### src/rtl/board_input_conditioner.sv
// Board KEY/SW input conditioning: sync, debounce, edge capture, level irq.
// Define BIC_KEY_ACTIVE_HIGH_EN to invert key polarity after the synchroniser.
module board_input_conditioner #(
  parameter int W_KEY          = 4,
  parameter int W_SW           = 18,
  parameter int TICK_CYCLES    = 50000,
  parameter int STABLE_SAMPLES = 4
) (
  input  logic                    clk,
  input  logic                    reset_n,
  input  logic [W_KEY-1:0]        key_raw,
  input  logic [W_SW-1:0]         sw_raw,
  input  logic [W_KEY+W_SW-1:0]   rise_en,
  input  logic [W_KEY+W_SW-1:0]   fall_en,
  input  logic [W_KEY+W_SW-1:0]   irq_mask,
  input  logic                    clr_valid,
  input  logic [W_KEY+W_SW-1:0]   clr_mask,
  output logic [31:0]             gpio_in,
  output logic [W_KEY+W_SW-1:0]   edge_stat,
  output logic                    irq
);

  localparam int N  = W_KEY + W_SW;
  localparam int CW = $clog2(TICK_CYCLES);
  localparam logic [CW-1:0] TMAX = CW'(TICK_CYCLES - 1);
  localparam logic [N-1:0] SYNC_RST = {{W_KEY{1'b1}}, {W_SW{1'b0}}};

`ifdef BIC_KEY_ACTIVE_HIGH_EN
  localparam logic [N-1:0] KEY_INV = {{W_KEY{1'b1}}, {W_SW{1'b0}}};
  localparam logic [N-1:0] DB_RST  = '0;
`else
  localparam logic [N-1:0] KEY_INV = '0;
  localparam logic [N-1:0] DB_RST  = SYNC_RST;
`endif

  logic          r_rst_meta;
  logic          r_rst_n;
  logic [N-1:0]  r_sync1;
  logic [N-1:0]  r_sync2;
  logic [CW-1:0] r_cnt;
  logic          r_tick_d;
  logic [N-1:0]  r_hist [STABLE_SAMPLES];
  logic [N-1:0]  r_db;
  logic [N-1:0]  r_edge;
  logic          r_irq;

  logic          w_tick;
  logic [N-1:0]  w_samp;
  logic [N-1:0]  w_all1;
  logic [N-1:0]  w_all0;
  logic [N-1:0]  w_db_nxt;
  logic [N-1:0]  w_rise;
  logic [N-1:0]  w_fall;
  logic [N-1:0]  w_set;
  logic [N-1:0]  w_clr;
  logic [N-1:0]  w_stat_nxt;
  logic [31:0]   w_gpio;

  // Async assert, clk-synchronous release of the internal reset
  always_ff @(posedge clk or negedge reset_n) begin
    if (!reset_n) begin
      r_rst_meta <= 1'b0;
      r_rst_n    <= 1'b0;
    end else begin
      r_rst_meta <= 1'b1;
      r_rst_n    <= r_rst_meta;
    end
  end

  always_ff @(posedge clk or negedge r_rst_n) begin
    if (!r_rst_n) begin
      r_sync1 <= SYNC_RST;
      r_sync2 <= SYNC_RST;
    end else begin
      r_sync1 <= {key_raw, sw_raw};
      r_sync2 <= r_sync1;
    end
  end

  assign w_samp = r_sync2 ^ KEY_INV;
  assign w_tick = (r_cnt == TMAX);

  always_ff @(posedge clk or negedge r_rst_n) begin
    if (!r_rst_n) begin
      r_cnt    <= '0;
      r_tick_d <= 1'b0;
    end else begin
      r_cnt    <= w_tick ? '0 : r_cnt + 1'b1;
      r_tick_d <= w_tick;
    end
  end

  always_ff @(posedge clk or negedge r_rst_n) begin
    if (!r_rst_n) begin
      for (int k = 0; k < STABLE_SAMPLES; k++)
        r_hist[k] <= DB_RST;
    end else if (w_tick) begin
      r_hist[0] <= w_samp;
      for (int k = 1; k < STABLE_SAMPLES; k++)
        r_hist[k] <= r_hist[k-1];
    end
  end

  always_comb begin
    w_all1 = '1;
    w_all0 = '1;
    for (int k = 0; k < STABLE_SAMPLES; k++) begin
      w_all1 = w_all1 & r_hist[k];
      w_all0 = w_all0 & ~r_hist[k];
    end
  end

  // A bit moves only when its whole history agrees
  assign w_db_nxt = r_tick_d ? ((r_db | w_all1) & ~w_all0) : r_db;

  assign w_rise     = w_db_nxt & ~r_db;
  assign w_fall     = ~w_db_nxt & r_db;
  assign w_set      = (w_rise & rise_en) | (w_fall & fall_en);
  assign w_clr      = clr_valid ? clr_mask : '0;
  assign w_stat_nxt = w_set | (r_edge & ~w_clr);

  always_ff @(posedge clk or negedge r_rst_n) begin
    if (!r_rst_n) begin
      r_db   <= DB_RST;
      r_edge <= '0;
      r_irq  <= 1'b0;
    end else begin
      r_db   <= w_db_nxt;
      r_edge <= w_stat_nxt;
      r_irq  <= |(r_edge & irq_mask);
    end
  end

  always_comb begin
    w_gpio        = '0;
    w_gpio[N-1:0] = r_db;
  end

  assign gpio_in   = w_gpio;
  assign edge_stat = r_edge;
  assign irq       = r_irq;

endmodule
### config.mk
export PLATFORM = asap7
export DESIGN_NAME = board_input_conditioner
export DESIGN_NICKNAME = d
export VERILOG_FILES = /design/src/rtl/board_input_conditioner.sv
export SDC_FILE = /design/constraint.sdc
export NUM_CORES = 1
export LEC_CHECK = 0
export BUFFER_PORTS_ARGS = -buffer_cell BUFx2_ASAP7_75t_R
export CAP_MARGIN = 0
export CORE_UTILIZATION = 62
export CORNER = BC
export CTS_CLUSTER_SIZE = 12
export DETAILED_ROUTE_END_ITERATION = 6
export PLACE_DENSITY = 0.88
export SKIP_CTS_REPAIR_TIMING = 1
export SLEW_MARGIN = 20
export SYNTH_ARGS = -nofsm -noshare
export SYNTH_HDL_FRONTEND = slang
export SYNTH_SLANG_ARGS = --single-unit
### constraint.sdc
# times in ps, capacitances in fF
create_clock -name clk -period 1140 [get_ports clk]
set_input_delay 228 -clock clk [delete_from_list [all_inputs] [get_ports clk]]
set_output_delay 228 -clock clk [all_outputs]
set_load 10 [all_outputs]
Word level (Yosys, flattened, before mapping):

Cells that the tools add are included.

* register bits: 196
* input port bits: 113
* output and inout port bits: 55

* add/subtract/negate cells: 1
* eq/ne operators: 1
* mux-type cells: 3
* bitwise logic cells: 24
* reduce and logical (&&, ||, !) cells: 1

Operator list (number)
* $and A22 B22 Y22: 13
* $not A22 Y22: 8
* $or A22 B22 Y22: 3
* $mux W22: 2
* $reduce_or A22 Y1: 1
* $add A16 B1 Y16 const B: 1
* $eq A16 B16 Y1 const B: 1
* $mux W16: 1

Logic depth before layout (Yosys ltp):

Gate-level depths: netlist of the first run.

* depth after elaboration: 12
* depth in mapped cells: 7
* mapped depth without buffers: 4

Least setup slack after synthesis of the first run:

OpenSTA, ideal clock, no wires.

* path type: reg-to-output
* start: register r_db[0]
* end: output gpio_in[0]
* data arrival time: 85.2 ps
* path slack: 826.8 ps
* cell stages (with the launch flop): 2
* cells stage by stage: DFFASRHQNx1 INVx1

RTL lines
* start, declared: line 43 `logic [N-1:0] r_db;`
* start signal, assigned: line 128 `r_db <= w_db_nxt;`
* end, declared: line 18 `output logic [31:0] gpio_in,`

No word-level cell between the ends.

Worst setup path in the final report of the first run:

* start: register r_cnt[5]
* end: register r_hist[4] (netlist bit)

* cells in the longest elaborated chain, start to end: 1

Ends and longest elaborated chain
* start, declared: line 40 `logic [CW-1:0] r_cnt;`
* start signal, assigned: line 88 `r_cnt <= w_tick ? '0 : r_cnt + 1'b1;`
* $eq A16 B16 Y1: line 81 `assign w_tick = (r_cnt == TMAX);`
* end signal, assigned by index: line 100 `r_hist[k] <= r_hist[k-1];`
* end, declared: line 42 `logic [N-1:0] r_hist [STABLE_SAMPLES];`

Every way passes these cells.
A chain may end at the register's enable or synchronous reset.

==> summary.txt, run 1 <==
Synth
  – Average cell area after synthesis: 0.1500 um2
  – Top-area cell type share of the netlist area: 0.5681
  – Post-synthesis cell area: 130.8 um2
  – Most used flip-flop cell after synthesis: DFFASRHQNx1_ASAP7_75t_R
  – Sequential fraction of the synthesis area: 0.5681
  – Number of distinct library cell variants in the gate-level netlist after synthesis: 27
  – Number of cells produced by synthesis: 872
  – Most area-consuming cells after synthesis: DFFASRHQNx1_ASAP7_75t_R 57%, OR4x1_ASAP7_75t_R 9.3%, OA21x2_ASAP7_75t_R 6.9%
  – Seq cells post-synth: 196
  – Async SR Flop Fraction: 1.000
  – Cell taking the most area after synthesis: DFFASRHQNx1_ASAP7_75t_R
  – Syn. warnings: 1

Timing
  – Final Skew: 5.843 ps
  – Final critical-path required period: 410.7 ps
  – Maximum clock frequency: 2.435 GHz
  – Unrepaired setup endpoints after global routing: no
  – Post-route setup TNS: 0 ps
  – Slew HR: 0.1691
  – Final setup violation count: 0
  – Slew at the pin closest to its max-slew limit: 265.9 ps
  – Hold Vio Cnt, Final: 0
  – Final Cycle Share: 0.3602
  – Total count of max-transition violations in the final report: 0

Final layout
  – Number of nets in the layout: 1,315
  – Share of final-layout standard cells stronger than drive strength 1: 0.2461
  – Area delta synth->final: 19.81%
  – Core utilization of the finished layout: 0.7566
  – # diodes: 0

Place
  – Total half-perimeter wirelength after legalization and detailed placement: 1762 um
  – Port Buffers: 157
  – Global placement routability congestion: 0.5673

Routing
  – Remaining antenna violation count after routing: 0
  – Total detailed-routing wirelength: 2541 um
  – Avg WL per Cell: 1.924 um
  – Violation count after the first detailed-routing iteration: 354
  – Number of optimization iterations in the first detailed-route pass: 4
  – Detailed-route vias per instance: 7.138
  – Routed via count: 9,429
  – Final routed DRC violation total: 0

Worst setup path
  – Buffers plus inverters on the worst setup path: 2
  – Startpoint types: register
  – Standard cell with the maximum stage delay on the critical path: OR4x2_ASAP7_75t_R
  – Worst Path Arrival: 458 ps
  – Peak fanout along the critical path: 92
  – Classification of the worst setup path: register to register
  – Sort of element at the end of the critical path: register
  – Max incr delay on CP: 101 ps
  – Worst path required time: 1188 ps
  – Top Family by Delay on Critical Path: simple AND/OR/NAND/NOR gates
  – List of cells traversed by the critical path: NAND2x1, OR4x2, NOR3x2, BUFx16f, BUFx12, OA21x2

Power and ir drop
  – VDD IR-drop max: 0.001596 V
  – Power consumption: 0.3851 mW
  – Cell leakage power: 72.84 nW
  – Power density over the cells: 2458 mW/mm2

Flow run
  – # Max-Cap Violations: 0

Die
  – Initial standard-cell utilization of the core: 0.6315
  – Die X-Extent: 16.52 um
  – Top-level port count: 168
  – Die outline area: 273.0 um2
  – Number of placement rows: 53
  – Die Y-Extent: 16.52 um
  – Area inside the core boundary: 207.1 um2

Clock network
  – CTS tree: done
  – Inserted Clock Buffers: 17
  – Number of sinks handled by clock tree synthesis: 196
  – Clock slew at the register clock pins of the worst setup and hold paths: 16 ps
  – Deepest level of the CTS H-tree: 4
  – Clock Latency Late Sink: 64 ps
  – Clock buffer depth: 2
  – Cell at the root of the clock tree: BUFx4_ASAP7_75t_R

Global routing
  – Total global routing track utilization: 0.1137
  – Number of global-route vias before repair: 8,274
  – Wire length of the first global-routing pass: 4011 um
  – Maximum number of pins on one net before global-route repair: 114
  – GRT Residual Overflow: 0

Hold path
  – Class of the most critical hold timing path: register to register

Run status
  – Run status: completed
## power breakdown
group          internal, mW  switching, mW  leakage [nW]
Combinational       0.00799         0.0181          47.9
Clock                0.0991          0.100          4.45
Sequential            0.159        0.00100          20.5
## routing by layer
| layer | vias up | global-route usage | routed length (um) |
|---|---|---|---|
| M7 | - | 0 | 0 |
| M6 | 0 | 0 | 5 |
| M5 | 2 | 0.02522 | 73 |
| M4 | 87 | 0.03796 | 456 |
| M3 | 920 | 0.2025 | 1145 |
| M2 | 4999 | 0.3031 | 860 |
| M1 | 3421 | - | - |
## sequential cells by signal, indices dropped and copies added (netlist names)
signal	count
r_tick_d	1
r_rst_meta	1
r_rst_n	1
r_sync1	22
r_hist	88
r_cnt	16
r_sync2	22
r_db	22
edge_stat	22
irq	1
## cells by family (layout without fill, tap and decap cells)
kind of cell    Yosys count  after routing  synth area share
compound gates          174            174            0.1417
xor+xnor                  7              7          0.008584
buf+inv                 261            399            0.1023
flops                   196            196            0.5681
other cells               2            207         0.0006689
simple gates            232            232            0.1786
## layout by cell type, fill, tap and decap left out, types with 2 or more instances in the layout
cell,instances
INVx1_ASAP7_75t_R,203
TIEHIx1_ASAP7_75t_R,197
DFFASRHQNx1_ASAP7_75t_R,196
BUFx2_ASAP7_75t_R,158
OR4x1_ASAP7_75t_R,117
OA21x2_ASAP7_75t_R,88
AND4x1_ASAP7_75t_R,66
OR3x1_ASAP7_75t_R,31
OAI21x1_ASAP7_75t_R,28
AO21x1_ASAP7_75t_R,23
AOI21x1_ASAP7_75t_R,22
BUFx10_ASAP7_75t_R,16
AO22x1_ASAP7_75t_R,11
TIELOx1_ASAP7_75t_R,10
XOR2x2_ASAP7_75t_R,6
INVx4_ASAP7_75t_R,6
NAND2x1_ASAP7_75t_R,4
AND3x1_ASAP7_75t_R,4
INVx5_ASAP7_75t_R,3
BUFx16f_ASAP7_75t_R,3
OR4x2_ASAP7_75t_R,2
OR5x1_ASAP7_75t_R,2
AND2x2_ASAP7_75t_R,2
INVx3_ASAP7_75t_R,2
BUFx8_ASAP7_75t_R,2
## worst register-to-register path, delay by kind of cell (launching register included)
family / cells / stage delay, ps
compound gates: 1 / 20
buf+inv: 2 / 74
flops: 1 / 58
simple gates: 3 / 244
## cells in the mapped netlist, types with 3 or more instances
cell                       n
AND3x1_ASAP7_75t_R         4
AND4x1_ASAP7_75t_R        66
AO21x1_ASAP7_75t_R        23
AO22x1_ASAP7_75t_R        11
AOI21x1_ASAP7_75t_R       22
BUFx2_ASAP7_75t_R         48
BUFx3_ASAP7_75t_R          5
DFFASRHQNx1_ASAP7_75t_R  196
INVx1_ASAP7_75t_R        204
NAND2x1_ASAP7_75t_R        4
OA21x2_ASAP7_75t_R        88
OAI21x1_ASAP7_75t_R       28
OR3x1_ASAP7_75t_R         31
OR4x1_ASAP7_75t_R        119
OR5x1_ASAP7_75t_R          3
XOR2x2_ASAP7_75t_R         6
## stage by stage
stage          hold WS, ps  instance area (um2)  std cells  setup slack [ps]
2_1_floorplan        30.83                139.7       1077             566.2
3_3_place_gp         30.90                150.1       1285             733.0
3_5_place_dp         31.05                150.7       1287             758.0
4_1_cts              27.37                156.1       1319             750.7
5_1_grt              29.87                156.7       1321             731.6
6_report             28.57                156.7       1321             729.3
## worst paths after layout
check	from	to	slack (ps)	cells after the start
worst max-delay path	r_cnt[5]$_DFF_PN0_	r_hist[4]$_DFFE_PN0P_	729	6
worst min register to register	r_sync1[13]$_DFF_PN0_	r_sync2[13]$_DFF_PN0_	29	1
min in group asynchronous	r_rst_n$_DFF_PN0_	r_sync1[8]$_DFF_PN0_	32	1
max in group asynchronous	reset_n	r_rst_n$_DFF_PN0_	971	1
worst max register to register	r_cnt[5]$_DFF_PN0_	r_hist[4]$_DFFE_PN0P_	729	6
worst min-delay path	r_sync1[13]$_DFF_PN0_	r_sync2[13]$_DFF_PN0_	29	1
## layout make-up
cell class | count | area (um2)
multi-input cells | 413 | 43.05
inverters | 204 | 8.952
clock buffers | 20 | 3.791
well taps | 106 | 3.091
fillers | 989 | 50.40
repair buffers | 163 | 12.87
tie cells | 207 | 9.054
clock inverters | 12 | 1.575
flip-flops and latches | 196 | 74.30
No activity file was read; power rests on OpenSTA's default activity.
==> inputs of run 2 (changes only) <==
--- a/config.mk
+++ b/config.mk
@@ -7,11 +7,11 @@
 export LEC_CHECK = 0
 export BUFFER_PORTS_ARGS = -buffer_cell BUFx2_ASAP7_75t_R
 export CAP_MARGIN = 0
-export CORE_UTILIZATION = 62
+export CORE_UTILIZATION = 52
 export CORNER = BC
 export CTS_CLUSTER_SIZE = 12
 export DETAILED_ROUTE_END_ITERATION = 6
-export PLACE_DENSITY = 0.88
+export PLACE_DENSITY = 0.79
 export SKIP_CTS_REPAIR_TIMING = 1
 export SLEW_MARGIN = 20
 export SYNTH_ARGS = -nofsm -noshare
==> constraint.sdc (replaced) <==
# times in ps, capacitances in fF
create_clock -name clk -period 340 [get_ports clk]
set_input_delay 68 -clock clk [delete_from_list [all_inputs] [get_ports clk]]
set_output_delay 68 -clock clk [all_outputs]
set_load 10 [all_outputs]
==> run 2 against run 1 <==
  * Clock power increased to 3.3 times the previous value
  * Total power rose to 3.3 times the previous value
  * First-iteration DRC count down 47%
  * Sequential cell count unchanged
  * Wire length grew 0.39%
  * Sequential power rose to 3.3 times the previous value
  * Hold slack worse by 24 ps
  * Final cell count increased by 2.9%
  * Cell area increased by 1.0%
  * Critical path depth is 1 lower
==> summary.txt, run 2 (synthesis results as in run 1) <==
Die
  – Die outline area: 318.9 um2 (+17%)
  – Number of placement rows: 58 (+9.4%)
  – Die X-Extent: 17.86 um (+8.1%)
  – Die Y-Extent: 17.86 um (+8.1%)
  – Area inside the core boundary: 247.8 um2 (+20%)
  – Top-level port count: 168 (unchanged)
  – Initial standard-cell utilization of the core: 0.5278 (-0.1037)

Worst setup path
  – Max incr delay on CP: 66 ps (-35 ps)
  – Worst Path Arrival: 301 ps (-157 ps)
  – Worst path required time: 389 ps (-799 ps)
  – End point of the critical path: r_hist[54]$_DFFE_PN0P_
  – Launch point of the worst reg-to-reg path: r_cnt[7]$_DFF_PN0_
  – Internal reg-to-reg setup slack: 88 ps (-642 ps)
  – Standard cell with the maximum stage delay on the critical path: OR5x2_ASAP7_75t_R
  – Peak fanout along the critical path: 64 (-30%)
  – Sort of element at the end of the critical path: register
  – CP startpoint: r_cnt[7]$_DFF_PN0_
  – Classification of the worst setup path: register to register
  – Critical R2R Capture: r_hist[54]$_DFFE_PN0P_
  – Depth of the most critical reg-to-reg path: 5 (-1)
  – List of cells traversed by the critical path: NAND2x1, OR5x2, NOR3x2, BUFx6f, OA21x2
  – Startpoint types: register

Flow run
  – # Max-Cap Violations: 0 (unchanged)

Timing
  – Total count of max-transition violations in the final report: 0 (unchanged)
  – Hold Vio Cnt, Final: 0 (unchanged)
  – Final critical-path required period: 252.3 ps (-158.4 ps)
  – Unrepaired setup endpoints after global routing: no
  – Slew HR: 0.2021 (+0.03307)
  – Final setup violation count: 0 (unchanged)
  – Slew at the pin closest to its max-slew limit: 255.3 ps (-10.58 ps)
  – Post-route setup TNS: 0 ps (unchanged)
  – Maximum clock frequency: 3.964 GHz (+63%)
  – Final Skew: 7.048 ps (+1.205 ps)
  – Final Cycle Share: 0.7420 (+0.3817)

Final layout
  – Filler-free cell count of the finished design: 1,359 (+2.9%)
  – Largest reg by FF count: r_hist
  – Number of nets in the layout: 1,345 (+2.3%)
  – Area delta synth->final: 21.01%
  – Flip-flop count of the largest register, all copies and words added: 88 (unchanged)
  – Share of final-layout standard cells stronger than drive strength 1: 0.2631 (+0.01698)
  – Commonest cells after routing, fill and taps aside: 203 x INVx1_ASAP7_75t_R, 197 x TIEHIx1_ASAP7_75t_R, 196 x DFFASRHQNx1_ASAP7_75t_R
  – Most common cell after layout, fill and taps aside: INVx1_ASAP7_75t_R
  – # diodes: 0 (unchanged)

Place
  – Total half-perimeter wirelength after legalization and detailed placement: 1815 um (+3.0%)
  – Cell total after placement: 1,306 (+1.5%)
  – Global placement routability congestion: 0.5566 (-1.9%)
  – Port Buffers: 157 (unchanged)

Power and ir drop
  – VDD IR-drop max: 0.003521 V (+120%)
  – Cell leakage power: 73.89 nW (+1.4%)
  – Power density over the cells: 8100 mW/mm2 (+230%)
  – Power consumption: 1.282 mW (+230%)

Routing
  – Remaining antenna violation count after routing: 0 (unchanged)
  – Number of optimization iterations in the first detailed-route pass: 4 (unchanged)
  – Final routed DRC violation total: 0 (unchanged)
  – Violation count after the first detailed-routing iteration: 188 (-47%)
  – Detailed-route vias per instance: 6.869 (-3.8%)
  – Routed via count: 9,335 (-1.0%)
  – Total detailed-routing wirelength: 2551 um (+0.39%)
  – Avg WL per Cell: 1.877 um (-2.4%)

Global routing
  – Number of global-route vias before repair: 8,172 (-1.2%)
  – Maximum number of pins on one net before global-route repair: 72 (-37%)
  – Wire length of the first global-routing pass: 4024 um (+0.32%)
  – Total global routing track utilization: 0.09558 (-0.01807)
  – GRT Residual Overflow: 0 (unchanged)

Run status
  – Run status: completed

Clock network
  – Clock Latency Late Sink: 66 ps (+2 ps)
  – Clock buffer depth: 2 (unchanged)
  – Deepest level of the CTS H-tree: 4 (unchanged)
  – CTS tree: done
  – Cell at the root of the clock tree: BUFx4_ASAP7_75t_R
  – Clock slew at the register clock pins of the worst setup and hold paths: 14 ps (about the same)
  – Inserted Clock Buffers: 17 (unchanged)
  – Number of sinks handled by clock tree synthesis: 196 (unchanged)

Hold path
  – Class of the most critical hold timing path: input pin to async pin
-- run 2: cell types whose count changed in the layout (fill, tap and decap cells not counted), sizes merged --
cell     change
CKINVDC      -1
BUF         +30
INV          -1
-- run 2: layer usage --
metal	GRT usage	part of all wire	wire length (um)
M2	0.2555	0.38	973
M3	0.1694	0.45	1154
M7	0	0	0
M6	0	0	0
M4	0.02873	0.14	349
M5	0.02454	0.029	73
-- run 2: layout make-up --
| cell class | instances | area (um2) |
|---|---|---|
| clock buffer | 20 | 3.849 |
| clock inverter | 10 | 1.108 |
| fill | 1311 | 89.51 |
| inverter | 204 | 8.967 |
| multi-input combinational | 413 | 43.05 |
| sequential | 196 | 74.30 |
| tap | 116 | 3.383 |
| tie | 207 | 9.054 |
| timing repair buffer | 193 | 14.55 |
-- run 2: worst min path at each step --
stage / end / cells after the start / startpoint / slack [ps]
2_1_floorplan: r_rst_n$_DFF_PN0_ / 1 / r_rst_meta$_DFF_PN0_ / 31
3_3_place_gp: r_sync2[10]$_DFF_PN0_ / 1 / r_sync1[10]$_DFF_PN0_ / 31
3_5_place_dp: r_sync2[13]$_DFF_PN0_ / 1 / r_sync1[13]$_DFF_PN0_ / 31
4_1_cts: r_rst_meta$_DFF_PN0_ / 1 / reset_n / -7
5_1_grt: r_rst_meta$_DFF_PN0_ / 2 / reset_n / 1
6_report: r_rst_meta$_DFF_PN0_ / 2 / reset_n / 5
-- run 2: where the power goes --
group	internal, mW	switching [mW]	total (mW)
clock network	0.333	0.321	0.654
logic	0.0305	0.0618	0.0923
registers	0.532	0.00328	0.536
total	0.896	0.386	1.28
-- run 2: worst max-delay path, delay by kind of cell (launching register included) --
family	cells	cell delay [ps]
AND/OR/NAND/NOR	3	96
flip-flops	1	54
AO/OA/AOI/OAI	1	29
buffers and inverters	1	25
-- run 2: metrics by stage --
step | hold WS [ps] | cell area (um2) | util | setup slack (ps)
floorplan | 30.83 | 139.8 | - | 25.96
global placement | 30.94 | 151.6 | 0.6120 | 100.1
global route | 1.331 | 158.3 | 0.6388 | 82.75
CTS | -6.945 | 156.6 | 0.6320 | 96.24
finish | 5.032 | 158.3 | 0.6388 | 87.73
detailed placement | 31.05 | 151.6 | 0.6120 | 99.30
==> inputs of run 3 (changes only) <==
--- a/config.mk
+++ b/config.mk
@@ -5,9 +5,10 @@
 export SDC_FILE = /design/constraint.sdc
 export NUM_CORES = 1
 export LEC_CHECK = 0
+export ABC_AREA = 1
 export BUFFER_PORTS_ARGS = -buffer_cell BUFx2_ASAP7_75t_R
 export CAP_MARGIN = 0
-export CORE_UTILIZATION = 52
+export CORE_UTILIZATION = 53
 export CORNER = BC
 export CTS_CLUSTER_SIZE = 12
 export DETAILED_ROUTE_END_ITERATION = 6
==> constraint.sdc (replaced) <==
# times in ps, capacitances in fF
create_clock -name clk -period 210 [get_ports clk]
set_input_delay 42 -clock clk [delete_from_list [all_inputs] [get_ports clk]]
set_output_delay 42 -clock clk [all_outputs]
set_load 10 [all_outputs]
==> run 3 against run 2 <==
  * Clock skew down 2.4 ps
  * Final cell count is 27% higher
  * Global-route usage shrank 0.57 points
  * Clock-buffer cell count increased by 2
  * Largest cell class unchanged
==> summary.txt, run 3 <==
Routing
  – Remaining antenna violation count after routing: 0 (unchanged)
  – Detailed-route vias per instance: 6.086 (-11%)
  – Routed via count: 10.53k (+13%)
  – Final routed DRC violation total: 0 (unchanged)
  – Number of optimization iterations in the first detailed-route pass: 4 (unchanged)
  – Total detailed-routing wirelength: 2811 um (+10%)
  – Violation count after the first detailed-routing iteration: 142 (-24%)
  – Avg WL per Cell: 1.625 um (-13%)

Power and ir drop
  – Internal power: 1.573 mW (+75%)
  – Seq pwr share: 0.386 (-0.032)
  – Switch Pwr: 0.6714 mW (+74%)
  – Cell leakage power: 95.64 nW (+29%)
  – Combinational power share: 0.088 (+0.016)
  – Switching part of the total power: 0.2992 (-0.001714)
  – Portion of total power attributed to the clock network: 0.525 (+0.015)
  – VDD IR-drop max: 0.007729 V (+120%)
  – Power density over the cells: 11,400 mW/mm2 (+41%)

Synth
  – Dominant combinational cell family by area after synthesis: simple AND/OR/NAND/NOR gates
  – Syn. warnings: 1 (unchanged)
  – Async SR Flop Fraction: 1.000 (unchanged)
  – Most area-consuming cells after synthesis: DFFASRHQNx1_ASAP7_75t_R 46%, NOR3x1_ASAP7_75t_R 9.2%, AOI21x1_ASAP7_75t_R 8.4%
  – Complex-gate fraction of the synthesized area: 0.1411 (-0.0005534)
  – Seq cells post-synth: 196 (unchanged)
  – Most used flip-flop cell after synthesis: DFFASRHQNx1_ASAP7_75t_R
  – Most common cell in the synthesized netlist: INVx1_ASAP7_75t_R
  – Average cell area after synthesis: 0.1438 um2 (-4.1%)
  – Cell taking the most area after synthesis: DFFASRHQNx1_ASAP7_75t_R
  – Synthesized-area fraction occupied by and/or/nand/nor cells: 0.2773 (+0.09868)
  – Leading cell types by count after synthesis: 231 x INVx1_ASAP7_75t_R, 196 x DFFASRHQNx1_ASAP7_75t_R, 129 x NOR2x1_ASAP7_75t_R, 126 x NAND2x1_ASAP7_75t_R, 115 x AOI21x1_ASAP7_75t_R
  – Sequential fraction of the synthesis area: 0.4637 (-0.1044)
  – Number of distinct library cell variants in the gate-level netlist after synthesis: 29 (+7.4%)
  – Post-synthesis cell area: 160.2 um2 (+23%)
  – Number of cells produced by synthesis: 1,114 (+28%)
  – Top-area cell type share of the netlist area: 0.4637 (-0.1044)
  – Xor and xnor area share after synthesis: 0.01001 (+0.001426)
  – Adder-Cell Fraction of Synth Area: 0 (unchanged)

Timing
  – Final setup violation count: 0 (unchanged)
  – Post-route setup TNS: 0 ps (unchanged)
  – Final Cycle Share: 0.9990 (+0.2570)
  – Worst hold margin: 3.028 ps (-2.005 ps)
  – Final Skew: 4.614 ps (-2.433 ps)
  – Slew HR: 0.6609 (+0.4588)
  – Hold Vio Cnt, Final: 0 (unchanged)
  – Final critical-path required period: 209.8 ps (-42.48 ps)
  – Maximum clock frequency: 4.767 GHz (+20%)
  – Unrepaired setup endpoints after global routing: yes
  – Total count of max-transition violations in the final report: 0 (unchanged)
  – Slew at the pin closest to its max-slew limit: 108.5 ps (-146.8 ps)

Clock network
  – Inserted Clock Buffers: 17 (unchanged)
  – Clock buffer depth: 2 (unchanged)
  – Clock slew at the register clock pins of the worst setup and hold paths: 15 ps (about the same)
  – Number of sinks handled by clock tree synthesis: 196 (unchanged)
  – Clock Latency Late Sink: 64 ps (about the same)
  – Deepest level of the CTS H-tree: 4 (unchanged)
  – CTS tree: done
  – Cell at the root of the clock tree: BUFx4_ASAP7_75t_R

Global routing
  – Maximum number of pins on one net before global-route repair: 57 (-21%)
  – Number of global-route vias before repair: 9,345 (+14%)
  – Wire length of the first global-routing pass: 4512 um (+12%)
  – GRT Residual Overflow: 0 (unchanged)
  – Total global routing track utilization: 0.08988 (-0.005704)

Worst setup path
  – Peak fanout along the critical path: 32 (-50%)
  – Startpoint types: register
  – Critical R2R Capture: r_hist[63]$_DFFE_PN1P_
  – Worst Path Arrival: 258 ps (-43 ps)
  – Depth of the most critical reg-to-reg path: 7 (+2)
  – Classification of the worst setup path: register to register
  – Standard cell with the maximum stage delay on the critical path: DFFASRHQNx1_ASAP7_75t_R
  – Sort of element at the end of the critical path: register
  – Internal reg-to-reg setup slack: 0.2 ps (-88 ps)
  – List of cells traversed by the critical path: NOR2x2, NAND2x2, NOR2x2, NAND2x2, BUFx10, NOR3x1, NOR2x1
  – Worst path required time: 258 ps (-131 ps)
  – Launch point of the worst reg-to-reg path: r_cnt[1]$_DFF_PN0_
  – Max incr delay on CP: 49 ps (-17 ps)

Die
  – Area inside the core boundary: 299.5 um2 (+21%)
  – Die X-Extent: 19.39 um (+8.6%)
  – Die outline area: 375.8 um2 (+18%)
  – Initial standard-cell utilization of the core: 0.5349 (+0.007067)
  – Number of placement rows: 64 (+10%)
  – Top-level port count: 168 (unchanged)
  – Die Y-Extent: 19.39 um (+8.6%)

Final layout
  – Multi-input logic area: 68.70 um2 (+60%)
  – Core utilization of the finished layout: 0.6573 (+0.01852)
  – Storage element area: 74.30 um2 (unchanged)
  – Number of nets in the layout: 1,702 (+27%)
  – # diodes: 0 (unchanged)
  – Area delta synth->final: 22.88%
  – Most common cell after layout, fill and taps aside: BUFx2_ASAP7_75t_R
  – Share of final-layout standard cells stronger than drive strength 1: 0.2453 (-0.01775)
  – Flip-flop count of the largest register, all copies and words added: 88 (unchanged)
  – Filler cell count: 1,593 (+22%)
  – Largest reg by FF count: r_hist
  – Commonest cells after routing, fill and taps aside: 259 x BUFx2_ASAP7_75t_R, 230 x INVx1_ASAP7_75t_R, 197 x TIEHIx1_ASAP7_75t_R

Place
  – Port Buffers: 157 (unchanged)
  – Global placement routability congestion: 0.5778 (+3.8%)
  – Total half-perimeter wirelength after legalization and detailed placement: 2051 um (+13%)

Hold path
  – Launch instance of the worst min-delay path: fall_en[13]
  – Class of the most critical hold timing path: input pin to register
  – Hold endpoint: edge_stat[13]$_DFF_PN0_
  – Cells on Worst Hold Path: 4

Flow run
  – # Max-Cap Violations: 0 (unchanged)

Run status
  – Run status: completed
run 3: changes by cell type after synthesis, moves of 12 or more:
| cell | delta |
|---|---|
| NOR2x1_ASAP7_75t_R | +128 |
| NAND2x1_ASAP7_75t_R | +122 |
| OR4x1_ASAP7_75t_R | -117 |
| AOI21x1_ASAP7_75t_R | +93 |
| NOR3x1_ASAP7_75t_R | +91 |
| OA21x2_ASAP7_75t_R | -67 |
| AND4x1_ASAP7_75t_R | -63 |
| INVx1_ASAP7_75t_R | +27 |
| AO21x1_ASAP7_75t_R | -22 |
| AND3x1_ASAP7_75t_R | +21 |
| OAI21x1_ASAP7_75t_R | +18 |
| BUFx2_ASAP7_75t_R | -16 |
| BUFx4f_ASAP7_75t_R | +12 |
run 3: worst max-delay path, delay by kind of cell, from the launching register on:
family | cells | cell delay [ps]
AND/OR/NAND/NOR | 6 | 98
flip-flops | 1 | 49
buffers and inverters | 1 | 26
run 3: area by class of cell:
class	count	share of cell area
Tie cell	207	0.04599
Multi-Input combinational cell	622	0.3490
Tap cell	128	0.01896
Inverter	235	0.05273
Sequential cell	196	0.3774
Clock buffer	22	0.02274
Clock inverter	10	0.008146
Timing Repair Buffer	310	0.1251
run 3: metal layers:
metal	vias to the layer above	track usage	wire, um
M1	4160	-	-
M2	5697	0.2305	1114
M3	563	0.1647	1344
M4	109	0.02141	238
M5	0	0.02857	113
M6	0	0	0
M7	-	0	0
run 3: metrics by stage:
step	setup WS, ps	power (mW)	cells	instance area [um2]
detailed placement	3.729	1.047	1580	181.9
global route	-2.600	2.308	1730	196.9
CTS	0.5282	2.222	1612	188.0
finish	0.2173	2.244	1730	196.9
floorplan	15.84	0.9835	1319	169.2
global placement	8.043	1.046	1580	181.9
run 3: cell families (layout without fill, tap and decap cells):
| family | after synthesis | in the layout |
|---|---|---|
| and+or+nand+nor | 418 | 418 |
| buffers and inverters | 294 | 577 |
| other | 2 | 207 |
| DFF | 196 | 196 |
| AOI/OAI and AO/OA | 194 | 194 |
| xor gates and xnor gates | 10 | 10 |
run 3: worst max path at each step:
stage | end | slack, ps | startpoint
finish | r_hist[63]$_DFFE_PN1P_ | 0.2 | r_cnt[1]$_DFF_PN0_
global route | r_hist[60]$_DFFE_PN0P_ | -3 | r_cnt[1]$_DFF_PN0_
CTS | r_hist[63]$_DFFE_PN1P_ | 0.5 | r_cnt[0]$_DFF_PN0_
detailed placement | r_hist[86]$_DFFE_PN1P_ | 4 | r_cnt[0]$_DFF_PN0_
global placement | r_hist[82]$_DFFE_PN0P_ | 8 | r_cnt[0]$_DFF_PN0_
floorplan | r_hist[21]$_DFFE_PN1P_ | 16 | r_cnt[0]$_DFF_PN0_
run 3: power by group through the flow:
stage	clock (mW)	sequential, mW	combinational (mW)
2_1_floorplan	0	0.889	0.0947
3_3_place_gp	0	0.888	0.158
3_5_place_dp	0	0.888	0.158
4_1_cts	1.20	0.867	0.159
5_1_grt	1.23	0.867	0.210
6_report	1.18	0.867	0.198
